`src/rtl/data_type_pkg.sv`:
```
// Shared FPU types and format helpers. Helpers build bit patterns in a wide
// word so any EXP_WIDTH/FRAC_WIDTH combination can share them; callers truncate.
package data_type_pkg;
    localparam int MODE_WIDTH = 2;
    localparam int FP_MAX_W   = 64;

    typedef enum logic [MODE_WIDTH-1:0] {
        MODE_ADD = 2'd0,
        MODE_SUB = 2'd1,
        MODE_MUL = 2'd2,
        MODE_MAC = 2'd3
    } fpu_mode_e;

    function automatic logic [FP_MAX_W-1:0] fp_flip_sign(input logic [FP_MAX_W-1:0] x,
                                                         input int dw);
        return x ^ (FP_MAX_W'(1) << (dw - 1));
    endfunction

    function automatic logic [FP_MAX_W-1:0] fp_inf(input logic sign, input int exp_w,
                                                   input int frac_w);
        logic [FP_MAX_W-1:0] exp_ones;
        exp_ones = (FP_MAX_W'(1) << exp_w) - FP_MAX_W'(1);
        return (exp_ones << frac_w) | (FP_MAX_W'(sign) << (exp_w + frac_w));
    endfunction

    function automatic logic [FP_MAX_W-1:0] fp_qnan(input int exp_w, input int frac_w);
        return fp_inf(1'b0, exp_w, frac_w) | (FP_MAX_W'(1) << (frac_w - 1));
    endfunction
endpackage

```
`src/rtl/op_intf.sv`:
```
// Operand/result bundle connecting the pipeline to a combinational fp core.
interface op_intf #(
    parameter int DW = 16
);
    logic [DW-1:0] a;
    logic [DW-1:0] b;
    logic [DW-1:0] y;
    logic          ovf;

    modport core (input a, input b, output y, output ovf);
    modport user (output a, output b, input y, input ovf);
endinterface

```
`src/rtl/fp_add.sv`:
```
// Combinational floating-point adder: round-to-nearest-even, denormals flushed
// to zero, exact cancellation gives +0, ovf flags an infinite result from finite inputs.
module fp_add
    import data_type_pkg::*;
#(
    parameter int EXP_WIDTH  = 8,
    parameter int FRAC_WIDTH = 7
) (
    op_intf.core op
);
    localparam int DW = 1 + EXP_WIDTH + FRAC_WIDTH;
    localparam int MW = FRAC_WIDTH + 1;
    localparam int XW = MW + 3;
    localparam int EW = EXP_WIDTH + 2;
    localparam logic [EXP_WIDTH-1:0] EXP_ONES = '1;

    logic                  sa, sb, sx, sy;
    logic [EXP_WIDTH-1:0]  ea, eb, ex, ey, diff;
    logic [FRAC_WIDTH-1:0] fa, fb, fx, fy, frac;
    logic                  nan_a, nan_b, inf_a, inf_b, swap, found;
    logic [XW-1:0]         mx, my, my_sh, norm;
    logic [XW:0]           sum;
    logic [MW-1:0]         mant;
    logic [MW:0]           mant_r;
    logic                  guard, sticky;
    logic signed [EW-1:0]  exp_s;
    int                    lz;

    always_comb begin
        {sa, ea, fa} = op.a;
        {sb, eb, fb} = op.b;
        nan_a = (ea == EXP_ONES) && (fa != '0);
        nan_b = (eb == EXP_ONES) && (fb != '0);
        inf_a = (ea == EXP_ONES) && (fa == '0);
        inf_b = (eb == EXP_ONES) && (fb == '0);

        // x carries the larger magnitude so the aligned difference never goes negative
        swap         = {eb, fb} > {ea, fa};
        {sx, ex, fx} = swap ? op.b : op.a;
        {sy, ey, fy} = swap ? op.a : op.b;
        mx   = (ex == '0) ? '0 : {1'b1, fx, 3'b000};
        my   = (ey == '0) ? '0 : {1'b1, fy, 3'b000};
        diff = ex - ey;
        if (int'(diff) >= XW) begin
            my_sh = {{(XW-1){1'b0}}, |my};
        end else begin
            my_sh    = my >> diff;
            my_sh[0] = my_sh[0] | (|(my & ~({XW{1'b1}} << diff)));
        end
        sum = (sx == sy) ? ({1'b0, mx} + {1'b0, my_sh}) : ({1'b0, mx} - {1'b0, my_sh});

        exp_s = EW'(ex);
        lz    = 0;
        found = 1'b0;
        if (sum[XW]) begin
            norm  = {sum[XW:2], sum[1] | sum[0]};
            exp_s = exp_s + EW'(1);
        end else begin
            for (int i = XW - 1; i >= 0; i--) begin
                if (!found && sum[i]) begin
                    found = 1'b1;
                    lz    = XW - 1 - i;
                end
            end
            norm  = sum[XW-1:0] << lz;
            exp_s = exp_s - EW'(lz);
        end

        mant   = norm[XW-1:3];
        guard  = norm[2];
        sticky = |norm[1:0];
        mant_r = {1'b0, mant} + {{MW{1'b0}}, guard & (sticky | mant[0])};
        frac   = mant_r[MW] ? mant_r[MW-1:1] : mant_r[MW-2:0];
        exp_s  = exp_s + EW'(mant_r[MW]);

        op.ovf = 1'b0;
        if (nan_a || nan_b || (inf_a && inf_b && (sa != sb))) begin
            op.y = DW'(fp_qnan(EXP_WIDTH, FRAC_WIDTH));
        end else if (inf_a) begin
            op.y = DW'(fp_inf(sa, EXP_WIDTH, FRAC_WIDTH));
        end else if (inf_b) begin
            op.y = DW'(fp_inf(sb, EXP_WIDTH, FRAC_WIDTH));
        end else if (sum == '0) begin
            op.y = {sa & sb, {(DW-1){1'b0}}};
        end else if (exp_s >= $signed({2'b00, EXP_ONES})) begin
            op.y   = DW'(fp_inf(sx, EXP_WIDTH, FRAC_WIDTH));
            op.ovf = 1'b1;
        end else if (exp_s <= 0) begin
            op.y = {sx, {(DW-1){1'b0}}};
        end else begin
            op.y = {sx, exp_s[EXP_WIDTH-1:0], frac};
        end
    end
endmodule

```
`src/rtl/fp_mul.sv`:
```
// Combinational floating-point multiplier: round-to-nearest-even, denormals
// flushed to zero, ovf flags an infinite result produced from finite operands.
module fp_mul
    import data_type_pkg::*;
#(
    parameter int EXP_WIDTH  = 8,
    parameter int FRAC_WIDTH = 7
) (
    op_intf.core op
);
    localparam int DW   = 1 + EXP_WIDTH + FRAC_WIDTH;
    localparam int MW   = FRAC_WIDTH + 1;
    localparam int PW   = 2 * MW;
    localparam int EW   = EXP_WIDTH + 2;
    localparam int BIAS = (1 << (EXP_WIDTH - 1)) - 1;
    localparam logic [EXP_WIDTH-1:0] EXP_ONES = '1;

    logic                  sa, sb, sy;
    logic [EXP_WIDTH-1:0]  ea, eb;
    logic [FRAC_WIDTH-1:0] fa, fb, frac;
    logic                  nan_a, nan_b, inf_a, inf_b, zero_a, zero_b;
    logic [PW-1:0]         prod, norm;
    logic [MW-1:0]         mant;
    logic [MW:0]           mant_r;
    logic                  guard, sticky;
    logic signed [EW-1:0]  exp_s;

    always_comb begin
        {sa, ea, fa} = op.a;
        {sb, eb, fb} = op.b;
        sy     = sa ^ sb;
        nan_a  = (ea == EXP_ONES) && (fa != '0);
        nan_b  = (eb == EXP_ONES) && (fb != '0);
        inf_a  = (ea == EXP_ONES) && (fa == '0);
        inf_b  = (eb == EXP_ONES) && (fb == '0);
        zero_a = (ea == '0);
        zero_b = (eb == '0);

        prod   = PW'({1'b1, fa}) * PW'({1'b1, fb});
        norm   = prod[PW-1] ? prod : (prod << 1);
        mant   = norm[PW-1 -: MW];
        guard  = norm[PW-MW-1];
        sticky = |norm[PW-MW-2:0];
        mant_r = {1'b0, mant} + {{MW{1'b0}}, guard & (sticky | mant[0])};
        frac   = mant_r[MW] ? mant_r[MW-1:1] : mant_r[MW-2:0];
        exp_s  = EW'(ea) + EW'(eb) - EW'(BIAS) + EW'(prod[PW-1]) + EW'(mant_r[MW]);

        op.ovf = 1'b0;
        if (nan_a || nan_b || (inf_a && zero_b) || (zero_a && inf_b)) begin
            op.y = DW'(fp_qnan(EXP_WIDTH, FRAC_WIDTH));
        end else if (inf_a || inf_b) begin
            op.y = DW'(fp_inf(sy, EXP_WIDTH, FRAC_WIDTH));
        end else if (zero_a || zero_b) begin
            op.y = {sy, {(DW-1){1'b0}}};
        end else if (exp_s >= $signed({2'b00, EXP_ONES})) begin
            op.y   = DW'(fp_inf(sy, EXP_WIDTH, FRAC_WIDTH));
            op.ovf = 1'b1;
        end else if (exp_s <= 0) begin
            op.y = {sy, {(DW-1){1'b0}}};
        end else begin
            op.y = {sy, exp_s[EXP_WIDTH-1:0], frac};
        end
    end
endmodule

```
`src/rtl/fpu_pipe_ctrl.sv`:
```
// Two-stage valid/ready control and the sticky overflow flag for fpu_pipe.
module fpu_pipe_ctrl (
    input  logic clk_i,
    input  logic rst_ni,
    input  logic in_valid_i,
    input  logic out_ready_i,
    input  logic ovf_i,
    input  logic sticky_clr_i,
    output logic in_ready_o,
    output logic s1_en_o,
    output logic s2_en_o,
    output logic out_valid_o,
    output logic ovf_sticky_o
);
    // Handshake: a transfer happens on a posedge where valid && ready; a
    // producer holds valid and payload stable until that edge, and the output
    // stage holds its payload while out_valid_o && !out_ready_i.
    logic s1_valid_q, s1_valid_d;
    logic s2_valid_q, s2_valid_d;
    logic sticky_q, sticky_d;
    logic adv;

    always_comb begin
        adv        = !s2_valid_q || out_ready_i;
        in_ready_o = adv || !s1_valid_q;
        s1_en_o    = in_valid_i && in_ready_o;
        s2_en_o    = adv && s1_valid_q;
        s1_valid_d = in_ready_o ? in_valid_i : s1_valid_q;
        s2_valid_d = adv ? s1_valid_q : s2_valid_q;
        // set wins over a simultaneous clear
        sticky_d   = (sticky_q && !sticky_clr_i) || (s2_valid_q && out_ready_i && ovf_i);
    end

    always_ff @(posedge clk_i or negedge rst_ni) begin
        if (!rst_ni) begin
            s1_valid_q <= 1'b0;
            s2_valid_q <= 1'b0;
            sticky_q   <= 1'b0;
        end else begin
            s1_valid_q <= s1_valid_d;
            s2_valid_q <= s2_valid_d;
            sticky_q   <= sticky_d;
        end
    end

    assign out_valid_o  = s2_valid_q;
    assign ovf_sticky_o = sticky_q;
endmodule

```
`src/rtl/fpu_pipe.sv`:
```
// Two-stage handshaked FPU: S1 captures operands and the product, S2 runs the
// shared adder for ADD/SUB/MAC and owns the accumulator.
module fpu_pipe
    import data_type_pkg::*;
#(
    parameter  int EXP_WIDTH  = 8,
    parameter  int FRAC_WIDTH = 7,
    parameter  int TAG_WIDTH  = 4,
    localparam int DW         = 1 + EXP_WIDTH + FRAC_WIDTH
) (
    input  logic                  clk_i,
    input  logic                  rst_ni,
    input  logic                  in_valid_i,
    output logic                  in_ready_o,
    input  logic [MODE_WIDTH-1:0] mode_i,
    input  logic [DW-1:0]         in1_i,
    input  logic [DW-1:0]         in2_i,
    input  logic [TAG_WIDTH-1:0]  tag_i,
    output logic                  out_valid_o,
    input  logic                  out_ready_i,
    output logic [DW-1:0]         out_o,
    output logic [TAG_WIDTH-1:0]  tag_o,
    output logic                  ovf_o,
    output logic                  ovf_sticky_o,
    output logic [DW-1:0]         acc_o,
    input  logic                  acc_clr_i,
    input  logic                  sticky_clr_i
);
    logic s1_en, s2_en;

    fpu_mode_e            s1_mode_q, s1_mode_d;
    logic [TAG_WIDTH-1:0] s1_tag_q, s1_tag_d, out_tag_q, out_tag_d;
    logic [DW-1:0]        s1_in1_q, s1_in1_d, s1_in2_q, s1_in2_d;
    logic [DW-1:0]        s1_prod_q, s1_prod_d, out_q, out_d, acc_q, acc_d;
    logic                 s1_prod_ovf_q, s1_prod_ovf_d, out_ovf_q, out_ovf_d;
    logic [DW-1:0]        res;
    logic                 res_ovf;

    op_intf #(.DW(DW)) mul_if ();
    op_intf #(.DW(DW)) add_if ();

    fp_mul #(.EXP_WIDTH(EXP_WIDTH), .FRAC_WIDTH(FRAC_WIDTH)) u_mul (.op(mul_if));
    fp_add #(.EXP_WIDTH(EXP_WIDTH), .FRAC_WIDTH(FRAC_WIDTH)) u_add (.op(add_if));

    fpu_pipe_ctrl u_ctrl (
        .clk_i        (clk_i),
        .rst_ni       (rst_ni),
        .in_valid_i   (in_valid_i),
        .out_ready_i  (out_ready_i),
        .ovf_i        (out_ovf_q),
        .sticky_clr_i (sticky_clr_i),
        .in_ready_o   (in_ready_o),
        .s1_en_o      (s1_en),
        .s2_en_o      (s2_en),
        .out_valid_o  (out_valid_o),
        .ovf_sticky_o (ovf_sticky_o)
    );

    assign mul_if.a = in1_i;
    assign mul_if.b = in2_i;

    always_comb begin
        s1_mode_d     = s1_en ? fpu_mode_e'(mode_i) : s1_mode_q;
        s1_tag_d      = s1_en ? tag_i : s1_tag_q;
        s1_in1_d      = s1_en ? in1_i : s1_in1_q;
        s1_in2_d      = s1_en ? in2_i : s1_in2_q;
        s1_prod_d     = s1_en ? mul_if.y : s1_prod_q;
        s1_prod_ovf_d = s1_en ? mul_if.ovf : s1_prod_ovf_q;
    end

    always_comb begin
        add_if.a = (s1_mode_q == MODE_MAC) ? acc_q : s1_in1_q;
        case (s1_mode_q)
            MODE_SUB: add_if.b = DW'(fp_flip_sign(FP_MAX_W'(s1_in2_q), DW));
            MODE_MAC: add_if.b = s1_prod_q;
            default:  add_if.b = s1_in2_q;
        endcase

        // a product that already overflowed still counts as overflow after the MAC add
        case (s1_mode_q)
            MODE_MUL: begin
                res     = s1_prod_q;
                res_ovf = s1_prod_ovf_q;
            end
            MODE_MAC: begin
                res     = add_if.y;
                res_ovf = s1_prod_ovf_q | add_if.ovf;
            end
            default: begin
                res     = add_if.y;
                res_ovf = add_if.ovf;
            end
        endcase

        out_d     = s2_en ? res : out_q;
        out_tag_d = s2_en ? s1_tag_q : out_tag_q;
        out_ovf_d = s2_en ? res_ovf : out_ovf_q;

        acc_d = acc_q;
        if (s2_en && (s1_mode_q == MODE_MAC)) begin
            acc_d = res;
        end
        if (acc_clr_i) begin
            acc_d = '0;
        end
    end

    always_ff @(posedge clk_i or negedge rst_ni) begin
        if (!rst_ni) begin
            s1_mode_q     <= MODE_ADD;
            s1_tag_q      <= '0;
            s1_in1_q      <= '0;
            s1_in2_q      <= '0;
            s1_prod_q     <= '0;
            s1_prod_ovf_q <= 1'b0;
            out_q         <= '0;
            out_tag_q     <= '0;
            out_ovf_q     <= 1'b0;
            acc_q         <= '0;
        end else begin
            s1_mode_q     <= s1_mode_d;
            s1_tag_q      <= s1_tag_d;
            s1_in1_q      <= s1_in1_d;
            s1_in2_q      <= s1_in2_d;
            s1_prod_q     <= s1_prod_d;
            s1_prod_ovf_q <= s1_prod_ovf_d;
            out_q         <= out_d;
            out_tag_q     <= out_tag_d;
            out_ovf_q     <= out_ovf_d;
            acc_q         <= acc_d;
        end
    end

    assign out_o = out_q;
    assign tag_o = out_tag_q;
    assign ovf_o = out_ovf_q;
    assign acc_o = acc_q;
endmodule
```
`config.mk`:
```
export PLATFORM = asap7
export DESIGN_NAME = fpu_pipe
export DESIGN_NICKNAME = d
export VERILOG_FILES = /design/src/rtl/data_type_pkg.sv /design/src/rtl/op_intf.sv /design/src/rtl/fp_add.sv /design/src/rtl/fp_mul.sv /design/src/rtl/fpu_pipe_ctrl.sv /design/src/rtl/fpu_pipe.sv
export SDC_FILE = /design/constraint.sdc
export NUM_CORES = 1
export LEC_CHECK = 0
export BUFFER_PORTS_ARGS = -buffer_cell BUFx2_ASAP7_75t_R
export CORE_MARGIN = 0.75
export CORE_UTILIZATION = 40
export CORNER = BC
export CTS_CLUSTER_SIZE = 14
export DETAILED_ROUTE_END_ITERATION = 6
export PLACE_DENSITY = 0.66
export REMOVE_ABC_BUFFERS = 1
export SLEW_MARGIN = 25
export SYNTH_ARGS = -nofsm -noshare
export SYNTH_HDL_FRONTEND = slang
export SYNTH_SLANG_ARGS = --single-unit
```
`constraint.sdc`:
```
# times in ps, capacitances in fF
create_clock -name clk_i -period 1040 [get_ports clk_i]
set_input_delay 104 -clock clk_i [delete_from_list [all_inputs] [get_ports clk_i]]
set_output_delay 104 -clock clk_i [all_outputs]
set_load 0.5 [all_outputs]
```
==> Word level (Yosys, flattened, before mapping) <==
Cells that the tools add are included.
{ "totals": {"ff_bits": 95, "latch_bits": 0, "ram_bits": 0, "rom_bits": 0, "inputBits": 44, "output_inout_bits": 40, "elab_cells": 193, "memories": 0} }
{ "op_classes": {"addsub": 12, "mul": 1, "div_mod_pow": 0, "magnitude_cmp": 6, "n_eq_ne": 9, "n_shift": 3, "muxes": 68, "n_bitwise": 12, "reduce_logical": 69} }
{ "op_table": {"columns": ["cell", "count"], "rows": [
  ["$mux 16", 12],
  ["$mux 15", 6],
  ["$mux 11", 4],
  ["$eq 8x8->1 const B", 4],
  ["$logic_not 8->1", 4],
  ["$mux 32", 1],
  ["$pmux 16 s2", 1],
  ["$shl 11x32->11", 1],
  ["$add 10x1->10", 3],
  ["$mux 1", 30],
  ["$logic_and 1x1->1", 28],
  ["$logic_not 7->1", 4],
  ["$reduce_bool 7->1", 4],
  ["$reduce_or 11->1", 2],
  ["$ge 10x9->1 const B", 2],
  ["$le 10x1->1 const B", 2],
  ["$add 8x1->9", 2],
  ["$mul 8x8->16", 1],
  ["$gt 15x15->1", 1],
  ["$mux 7", 2],
  ["$logic_not 1->1", 13],
  ["$add 11x11->12", 1],
  ["$logic_not 12->1", 1],
  ["$mux 12", 1],
  ["other kinds (28)", 50]
]} }

==> Logic depth before layout (Yosys ltp) <==
Gate-level depths: netlist of run 1.
{ "depth": {"word_depth": 72, "mapped_depth": 47, "depth_no_buf": 40} }

==> Modules after synthesis <==
A second synthesis of run 1 with hierarchy kept.
{ "unflattened": {"cells_unflattened": 1757, "area_unflattened_um2": 210.010} }
{ "modules_own_cells": {"columns": ["module", "instances", "cells_each", "area_per_inst_um2", "seq_area_each_um2"], "rows": [
  ["fp_add", 1, 822, 87.888, 0.000],
  ["fpu_pipe", 1, 458, 68.424, 34.875],
  ["fp_mul", 1, 462, 51.569, 0.000],
  ["fpu_pipe_ctrl", 1, 15, 2.129, 1.137]
]} }

==> Worst setup path before layout of run 1 <==
Ideal clock, no wire load.
{ "synth_path": {"path_kind": "input to register", "start": "input port in1_i[5]", "end": "register s1_prod_q[2]", "setup_time_ps": 5.4, "arrival_ps": 984.5, "required_time_ps": 1034.6, "slack_ps": 50.1, "cell_stages": 38, "n_path_buf": 3, "path_cell_list": "BUFx2 -> BUFx2 -> AND2x2 -> FAx1 -> INVx1 -> FAx1 -> FAx1 -> FAx1 -> INVx1 -> FAx1 -> FAx1 -> FAx1 -> FAx1 -> INVx1 -> OA21x2 -> OA21x2 -> OR3x1 -> OAI21x1 -> (+2 left out) -> NAND2x1 -> BUFx2 -> NOR2x1 -> AO21x1 -> OR3x1 -> OR3x1 -> OR2x2 -> FAx1 -> AND2x2 -> AND3x1 -> AND3x1 -> INVx1 -> OA21x2 -> OR4x1 -> AO21x1 -> AND3x1 -> AND4x1 -> AO21x1"} }
{ "synth_between": {"elab_chain_cells": 13} }
{ "synth_rtl": {"columns": ["item", "line", "source"], "rows": [
  ["start: declaration", "fpu_pipe.sv:16", "input logic [DW-1:0] in1_i,"],
  ["$mul 8x8->16", "fp_mul.sv:39", "prod = PW'({1'b1, fa}) * PW'({1'b1, fb});"],
  ["$mux 16", "fp_mul.sv:40", "norm = prod[PW-1] ? prod : (prod << 1);"],
  ["$reduce_or 7->1", "fp_mul.sv:43", "sticky = |norm[PW-MW-2:0];"],
  ["$or 1x1->1", "fp_mul.sv:44", "mant_r = {1'b0, mant} + {{MW{1'b0}}, guard & (sticky | mant[0])};"],
  ["$and 1x1->1", "fp_mul.sv:44", null],
  ["$add 8x1->9", "fp_mul.sv:44", null],
  ["$add 10x1->10", "fp_mul.sv:46", "exp_s = EW'(ea) + EW'(eb) - EW'(BIAS) + EW'(prod[PW-1]) + EW'(mant_r[MW]);"],
  ["$le 10x1->1", "fp_mul.sv:58", "end else if (exp_s <= 0) begin"],
  ["$mux 15", "fp_mul.sv:58", null],
  ["$mux 15", "fp_mul.sv:55", "end else if (exp_s >= $signed({2'b00, EXP_ONES})) begin"],
  ["$mux 15", "fp_mul.sv:53", "end else if (zero_a || zero_b) begin"],
  ["$mux 15", "fp_mul.sv:51", "end else if (inf_a || inf_b) begin"],
  ["$mux 16 *", "fp_mul.sv:49", "if (nan_a || nan_b || (inf_a && zero_b) || (zero_a && inf_b)) begin"],
  ["end signal: assignment", "fpu_pipe.sv:125", "s1_prod_q <= s1_prod_d;"],
  ["end: declaration", "fpu_pipe.sv:34", "logic [DW-1:0] s1_prod_q, s1_prod_d, out_q, out_d, acc_q, acc_d;"]
]} }
Mark *: on every way between the ends. The rest lies on a longest branch, timed or not.
A chain may end at the register's enable or synchronous reset.

==> Final worst setup path of run 1 <==
{ "layout_path": {"start": "register s1_mode_q[1]", "end": "register out_q[5], in the netlist out_o[5]"} }
{ "layout_between": {"elab_chain_cells": 70} }
{ "layout_rtl": {"columns": ["item", "line", "source"], "rows": [
  ["start: declaration", "fpu_pipe.sv:31", "fpu_mode_e s1_mode_q, s1_mode_d;"],
  ["start signal: assignment", "fpu_pipe.sv:121", "s1_mode_q <= s1_mode_d;"],
  ["$eq 2x2->1 / $eq 2x1->1 (equally long branches)", "fpu_pipe.sv:72, fpu_pipe.sv:73", null],
  ["$pmux 16 s2 / $mux 16 (equally long branches)", "fpu_pipe.sv:73, fpu_pipe.sv:72", null],
  ["$gt 15x15->1", "fp_add.sv:38", "swap = {eb, fb} > {ea, fa};"],
  ["$mux 16 (on tied branches)", "fp_add.sv:39, fp_add.sv:40", null],
  ["$sub 8x8->8", "fp_add.sv:43", "diff = ex - ey;"],
  ["$shl 11x8->11", "fp_add.sv:48", "my_sh[0] = my_sh[0] | (|(my & ~({XW{1'b1}} << diff)));"],
  ["$not 11->11", "fp_add.sv:48", null],
  ["$and 11x11->11", "fp_add.sv:48", null],
  ["(+54 left out)", null, null],
  ["$le 10x1->1", "fp_add.sv:88", "end else if (exp_s <= 0) begin"],
  ["$mux 15", "fp_add.sv:88", null],
  ["$mux 15", "fp_add.sv:85", "end else if (exp_s >= $signed({2'b00, EXP_ONES})) begin"],
  ["$mux 16", "fp_add.sv:83", "end else if (sum == '0) begin"],
  ["$mux 16", "fp_add.sv:81", "end else if (inf_b) begin"],
  ["$mux 16", "fp_add.sv:79", "end else if (inf_a) begin"],
  ["$mux 16", "fp_add.sv:77", "if (nan_a || nan_b || (inf_a && inf_b && (sa != sb))) begin"],
  ["$mux 16 *", "fpu_pipe.sv:80", "case (s1_mode_q)"],
  ["end signal: assignment", "fpu_pipe.sv:127", "out_q <= out_d;"],
  ["end: declaration", "fpu_pipe.sv:34", null]
]} }
Mark *: on every way between the ends. The rest lies on a longest branch, timed or not. The select of a mux whose other input is x is not followed.

==> results of run 1 <==
final timing paths:
path	to	slack (ps)	depth (start not counted)
worst max-delay path	out_o[5]	22	37
worst min-delay path	out_o[7]	40	1
worst max register to register	out_o[5]	22	37
worst min register to register	out_o[7]	40	1
max in group asynchronous	out_o[0]	836	2
min in group asynchronous	out_o[13]	74	1
registers in the layout (all words and copies together) (netlist names):
signal,flops
acc_o,16
s1_in2_q,16
ovf_o,1
s1_prod_q,16
u_ctrl.s1_valid_q,1
u_ctrl.ovf_sticky_o,1
u_ctrl.out_valid_o,1
s1_tag_q,4
tag_o,4
s1_prod_ovf_q,1
s1_mode_q,2
s1_in1_q,16
out_o,16
per-layer routing:
layer  global-route usage  up-vias  wire (um)
M4                0.01462      127        439
M3                 0.2288     1113       2641
M7                      0        -          0
M6                      0        0          0
M1                      -     6023          -
M5                0.02192        0        142
M2                 0.2464     9117       1800
cell families (layout without fill, tap and decap cells):
family,Yosys count,count (layout),synth area share
other,1,95,0.0002209
AOI/OAI and AO/OA,538,538,0.3058
buffers and inverters,258,321,0.07473
DFF,95,95,0.1818
and+or+nand+nor,613,613,0.2891
adders and majority gates,70,70,0.06405
xor gates and xnor gates,104,104,0.08422
final cells by class:
type                            count  area [um^2]
Clock buffer                       12        2.216
Clock inverter                      4       0.6124
Fill cell                        2466        276.6
Inverter                          165        7.217
Multi-Input combinational cell   1325        147.7
Sequential cell                    95        36.01
Tap cell                          164        4.782
Tie cell                           95        4.155
Timing Repair Buffer              140        12.09
critical path, delay by kind of cell, from the launching register on:
family | cells | cell delay (ps)
xor+xnor | 3 | 79
simple gates | 14 | 355
fa+ha+maj | 3 | 93
flops | 1 | 54
buf+inv | 3 | 63
compound gates | 14 | 344
stage by stage:
| stage | TNS [ps] | hold WS, ps | cell area (um^2) | util |
|---|---|---|---|---|
| floorplan | -2941 | 37.31 | 194.6 | - |
| finish | 0 | 39.59 | 214.7 | 0.4370 |
| global route | -0.6625 | 39.89 | 214.7 | 0.4370 |
| CTS | 0 | 39.56 | 212.3 | 0.4321 |
| detailed placement | -98.42 | 39.36 | 209.1 | 0.4256 |
| global placement | -5.950 | 38.95 | 209.1 | 0.4256 |
synth_stat cells, types with 11 or more instances:
cell type    number  area [um^2]
XOR2x2           32        5.132
AO221x1          17        2.479
AND2x2          133        11.63
NOR2x1           68        5.949
MAJx2            22        2.887
OAI22x1          15        2.187
OR4x1            30        3.062
XNOR2x2          72        11.55
OA211x2          38        4.432
OA31x2           12        2.624
AOI21x1          36        4.199
OAI21x1          35        4.082
INVx1           165        7.217
BUFx2            72        5.249
AOI211x1         12        2.100
NAND2x1         108        9.448
AO32x1           22        2.566
AO21x1          210        18.37
AND4x1           29        2.960
BUFx3            11       0.9623
OR3x1            84        7.348
DFFASRHQNx1      95        36.01
OA21x2           96        9.798
FAx1             48        9.798
AND3x1           73        6.386
OR2x2            39        3.412
timing repair:
| action | 4_1_cts | 5_1_grt |
|---|---|---|
| pin swaps | 1 | 14 |
| hold buffers | 0 | 0 |
| cloned | 0 | 0 |
| gates resized for setup | 2 | 20 |
| setup buffers | 3 | 12 |
| endpoints found under the setup margin | 18 | 25 |
==> flow_metrics.tcl, run 1 <==
set metrics [dict create \
    cp-end-kind "register" \
    syn-cell-area_um2 198.0 \
    slew_violations 0 \
    synthDistinctLibCells 52 \
    dr.pass1.iters 4 \
    drt-initial-drc-count 430 \
    postRouteAntennaNets 0 \
    grt_pass1_vias 14570 \
    r2r_start "s1_mode_q[1]" \
    stdcell_count 2000 \
    yosys_warnings 1 \
    row_count 82 \
    antenna_cells 0 \
    cp-startpoint "s1_mode_q[1]" \
    post-place-ws_ps -12.28 \
    setup_viol 0 \
    critPathMaxStageDelay_ps 54 \
    max_freq_mhz 982.6 \
    cts-root-buf "BUFx8" \
    vias 16380 \
    grt_overflow 0 \
    layout_setup_ws_ps 22.33 \
    gp_congestion 0.6219 \
    syn2layout_area_growth_pct 8.430 \
    clock_path_buffers 2 \
    maxCapViolations 0 \
    core_um2 491.4 \
    crit_arrival_ps 1047 \
    synth_seq_area_share 0.1818 \
    cp_slowest_cell "DFFASRHQNx1" \
    worstMarginPinSlew_ps 221.0 \
    cts.sinks 95 \
    dieArea_um2 564.1 \
    io_buffers 83 \
    num_io_pins 84 \
    die_h_um 23.75 \
    worstHoldStart "out_o[7]" \
    initial_core_util 0.4030 \
    synth_seq_cells 95 \
    finClkSkew_ps 3.704 \
    route.detailed.drc 0 \
    fin_crit_sh 0.9785 \
    critPathMaxFanout 28 \
    synthFlopType "DFFASRHQNx1" \
    maxSlewHeadroom 0.3093 \
    nNetsFinal 1923 \
    final_cell_mix "AO21x1 (205), INVx1 (165), AND2x2 (133)" \
    startpoint_type "register" \
    wire_per_inst_um 2.512 \
    grt_max_degree 75 \
    cts_made_buffers 9 \
    async_reset_ff_frac 1.000 \
    grt_usage 0.1060 \
    dpl.cell_count 1967 \
    drive_above_1_share 0.3529 \
    grt_pass1_wl_um 7701 \
    critPathKind "reg2reg" \
    layout_commonest_cell "AO21x1" \
    clk_pin_slew_worst_paths_ps 15 \
    crit_required_ps 1070 \
    status "finished, final reports clean" \
    syn-instance-count 1679 \
    hold_class "reg2reg" \
    clock_latency_ps 45 \
    tritoncts "built" \
    drt_wl_total_um 5024 \
    hold_viol 0 \
    h-tree-depth 3 \
    vias_per_cell 8.190 \
    die_x_um 23.75 \
    dpl.hpwl_um 4093 \
    fin_crit_ps 1018 \
    avgSynthCellArea_um2 0.1180 \
]
Power of run 1 is not shown: default switching activity piles up to over one toggle a cycle in this logic, so the estimate is an artifact.
==> run 2, diff against run 1 <==
--- a/config.mk
+++ b/config.mk
@@ -7,11 +7,11 @@
 export LEC_CHECK = 0
 export BUFFER_PORTS_ARGS = -buffer_cell BUFx2_ASAP7_75t_R
 export CORE_MARGIN = 0.75
-export CORE_UTILIZATION = 40
+export CORE_UTILIZATION = 30
 export CORNER = BC
 export CTS_CLUSTER_SIZE = 14
 export DETAILED_ROUTE_END_ITERATION = 6
-export PLACE_DENSITY = 0.66
+export PLACE_DENSITY = 0.55
 export REMOVE_ABC_BUFFERS = 1
 export SLEW_MARGIN = 25
 export SYNTH_ARGS = -nofsm -noshare
==> run 2 against run 1 <==
  * Fmax is 0.26% higher
  * Flip-flop and latch count stayed put
  * Count of clock-buffer cells in the layout is 1 lower
  * Critical path depth is 4 higher
  * Non-clock buffer count is 8 higher
  * Worst hold slack worse by 0.61 ps
==> flow_metrics.tcl, run 2 (synthesis results as in run 1) <==
set metrics [dict create \
    status "finished, final reports clean" \
    vias_per_cell 7.915 \
    max_freq_mhz 985.2 \
    die_x_um 27.19 \
    wire_per_inst_um 2.581 \
    cts.sinks 95 \
    gp_congestion 0.6104 \
    finClkSkew_ps 4.827 \
    dieArea_um2 739.5 \
    grt_max_degree 63 \
    dpl.cell_count 2044 \
    reg2regPathDepth 41 \
    min_delay_path_depth 1 \
    maxCapViolations 0 \
    hold_class "reg2reg" \
    crit_buf_inv 4 \
    layout_commonest_cell "AO21x1" \
    grt_overflow 0 \
    critPathMaxFanout 28 \
    cp.depth 41 \
    antenna_cells 0 \
    path_delay_family "compound AO/OA/AOI/OAI gates" \
    startpoint_type "register" \
    ctsHoldBuffers 0 \
    wirelength_m2_um 2084 \
    cp_slowest_cell "DFFASRHQNx1" \
    core_um2 651.0 \
    cts_made_buffers 9 \
    syn2layout_area_growth_pct 9.482 \
    fin_crit_ps 1015 \
    drt_wl_total_um 5369 \
    num_io_pins 84 \
    clk_pin_slew_worst_paths_ps 17 \
    drt-initial-drc-count 422 \
    clock_latency_ps 45 \
    maxSlewHeadroom 0.3297 \
    tritoncts "built" \
    grt_pass1_vias 14620 \
    cp-end-kind "register" \
    hold_viol 0 \
    row_count 94 \
    wl_m3_um 2823 \
    route.detailed.drc 0 \
    multi_input_area_um2 147.6 \
    crit_arrival_ps 1044 \
    initial_core_util 0.3042 \
    drive_above_1_share 0.3547 \
    postRouteAntennaNets 0 \
    fin_util 0.3331 \
    h-tree-depth 3 \
    die_h_um 27.19 \
    clock_path_buffers 2 \
    worstMarginPinSlew_ps 214.5 \
    stdcell_count 2080 \
    dr.pass1.iters 5 \
    cts-root-buf "BUFx8" \
    slew_violations 0 \
    final.setup.tns_ps 0 \
    nNetsFinal 1931 \
    grt_usage 0.08570 \
    critPathKind "reg2reg" \
    fillers 3277 \
    fin_crit_sh 0.9760 \
    vias 16460 \
    grt_pass1_wl_um 8072 \
    dpl.hpwl_um 4366 \
    critPathMaxStageDelay_ps 52 \
    setup_viol 0 \
    m4_length_um 382 \
    crit_required_ps 1069 \
    io_buffers 83 \
    regArea_um2 36.01 \
    final_cell_mix "AO21x1 (205), INVx1 (165), AND2x2 (132)" \
]
-- run 2: cell types whose count changed in the layout (fill, tap and decap cells not counted), sizes merged --
| cell | previous run | this run |
|---|---|---|
| BUF | 152 | 159 |
| CKINVDC | 1 | 2 |
-- run 2: final timing paths --
kind | startpoint | end | slack [ps]
setup / recovery | s1_mode_q[0] | acc_o[2] | 25
hold / removal | out_o[7] | out_o[7] | 39
setup reg to reg | s1_mode_q[0] | acc_o[2] | 25
hold reg to reg | out_o[7] | out_o[7] | 39
max in group asynchronous | rst_ni | acc_o[1] | 815
min in group asynchronous | rst_ni | out_o[7] | 81
-- run 2: what timing repair did --
action                     in CTS  in global routing
setup endpoints to repair      13                 29
hold endpoints to repair        0                  0
gates resized for setup         0                 13
pin swaps                       1                 13
setup buffers                   3                 17
-- run 2: per-stage QoR --
| step | setup WS [ps] | area, um^2 | hold WS, ps |
|---|---|---|---|
| floorplan | -108.5 | 194.6 | 37.31 |
| global placement | -2.967 | 211.6 | 39.27 |
| detailed placement | -12.52 | 211.6 | 39.10 |
| CTS | 0.1862 | 214.8 | 39.39 |
| global route | -1.529 | 216.8 | 39.99 |
| finish | 24.96 | 216.8 | 38.98 |
-- run 2: layout make-up --
type                    instances  area share
clock inverters                 5    0.004438
inverters                     165     0.03329
well taps                     236     0.03174
tie cells                      95     0.01916
repair buffers                148     0.05561
flip-flops and latches         95      0.1661
clock buffers                  11    0.009145
multi-input cells            1325      0.6805
-- run 2: worst register-to-register path: cells and delay by family, from the launching register on --
kind,cells,stage delay [ps]
simple gates,14,305
xor+xnor,1,21
buf+inv,4,82
compound gates,18,443
fa+ha+maj,4,95
flops,1,52
-- run 2: per-layer routing --
| metal | vias up | track usage | part of all wire |
|---|---|---|---|
| M4 | 85 | 0.009335 | 0.071 |
| M1 | 6041 | - | - |
| M2 | 9381 | 0.2029 | 0.39 |
| M6 | 0 | 0 | 0 |
| M3 | 956 | 0.1871 | 0.53 |
| M7 | - | 0 | 0 |
| M5 | 0 | 0.01271 | 0.015 |
Power of run 2 is left out for the same reason.
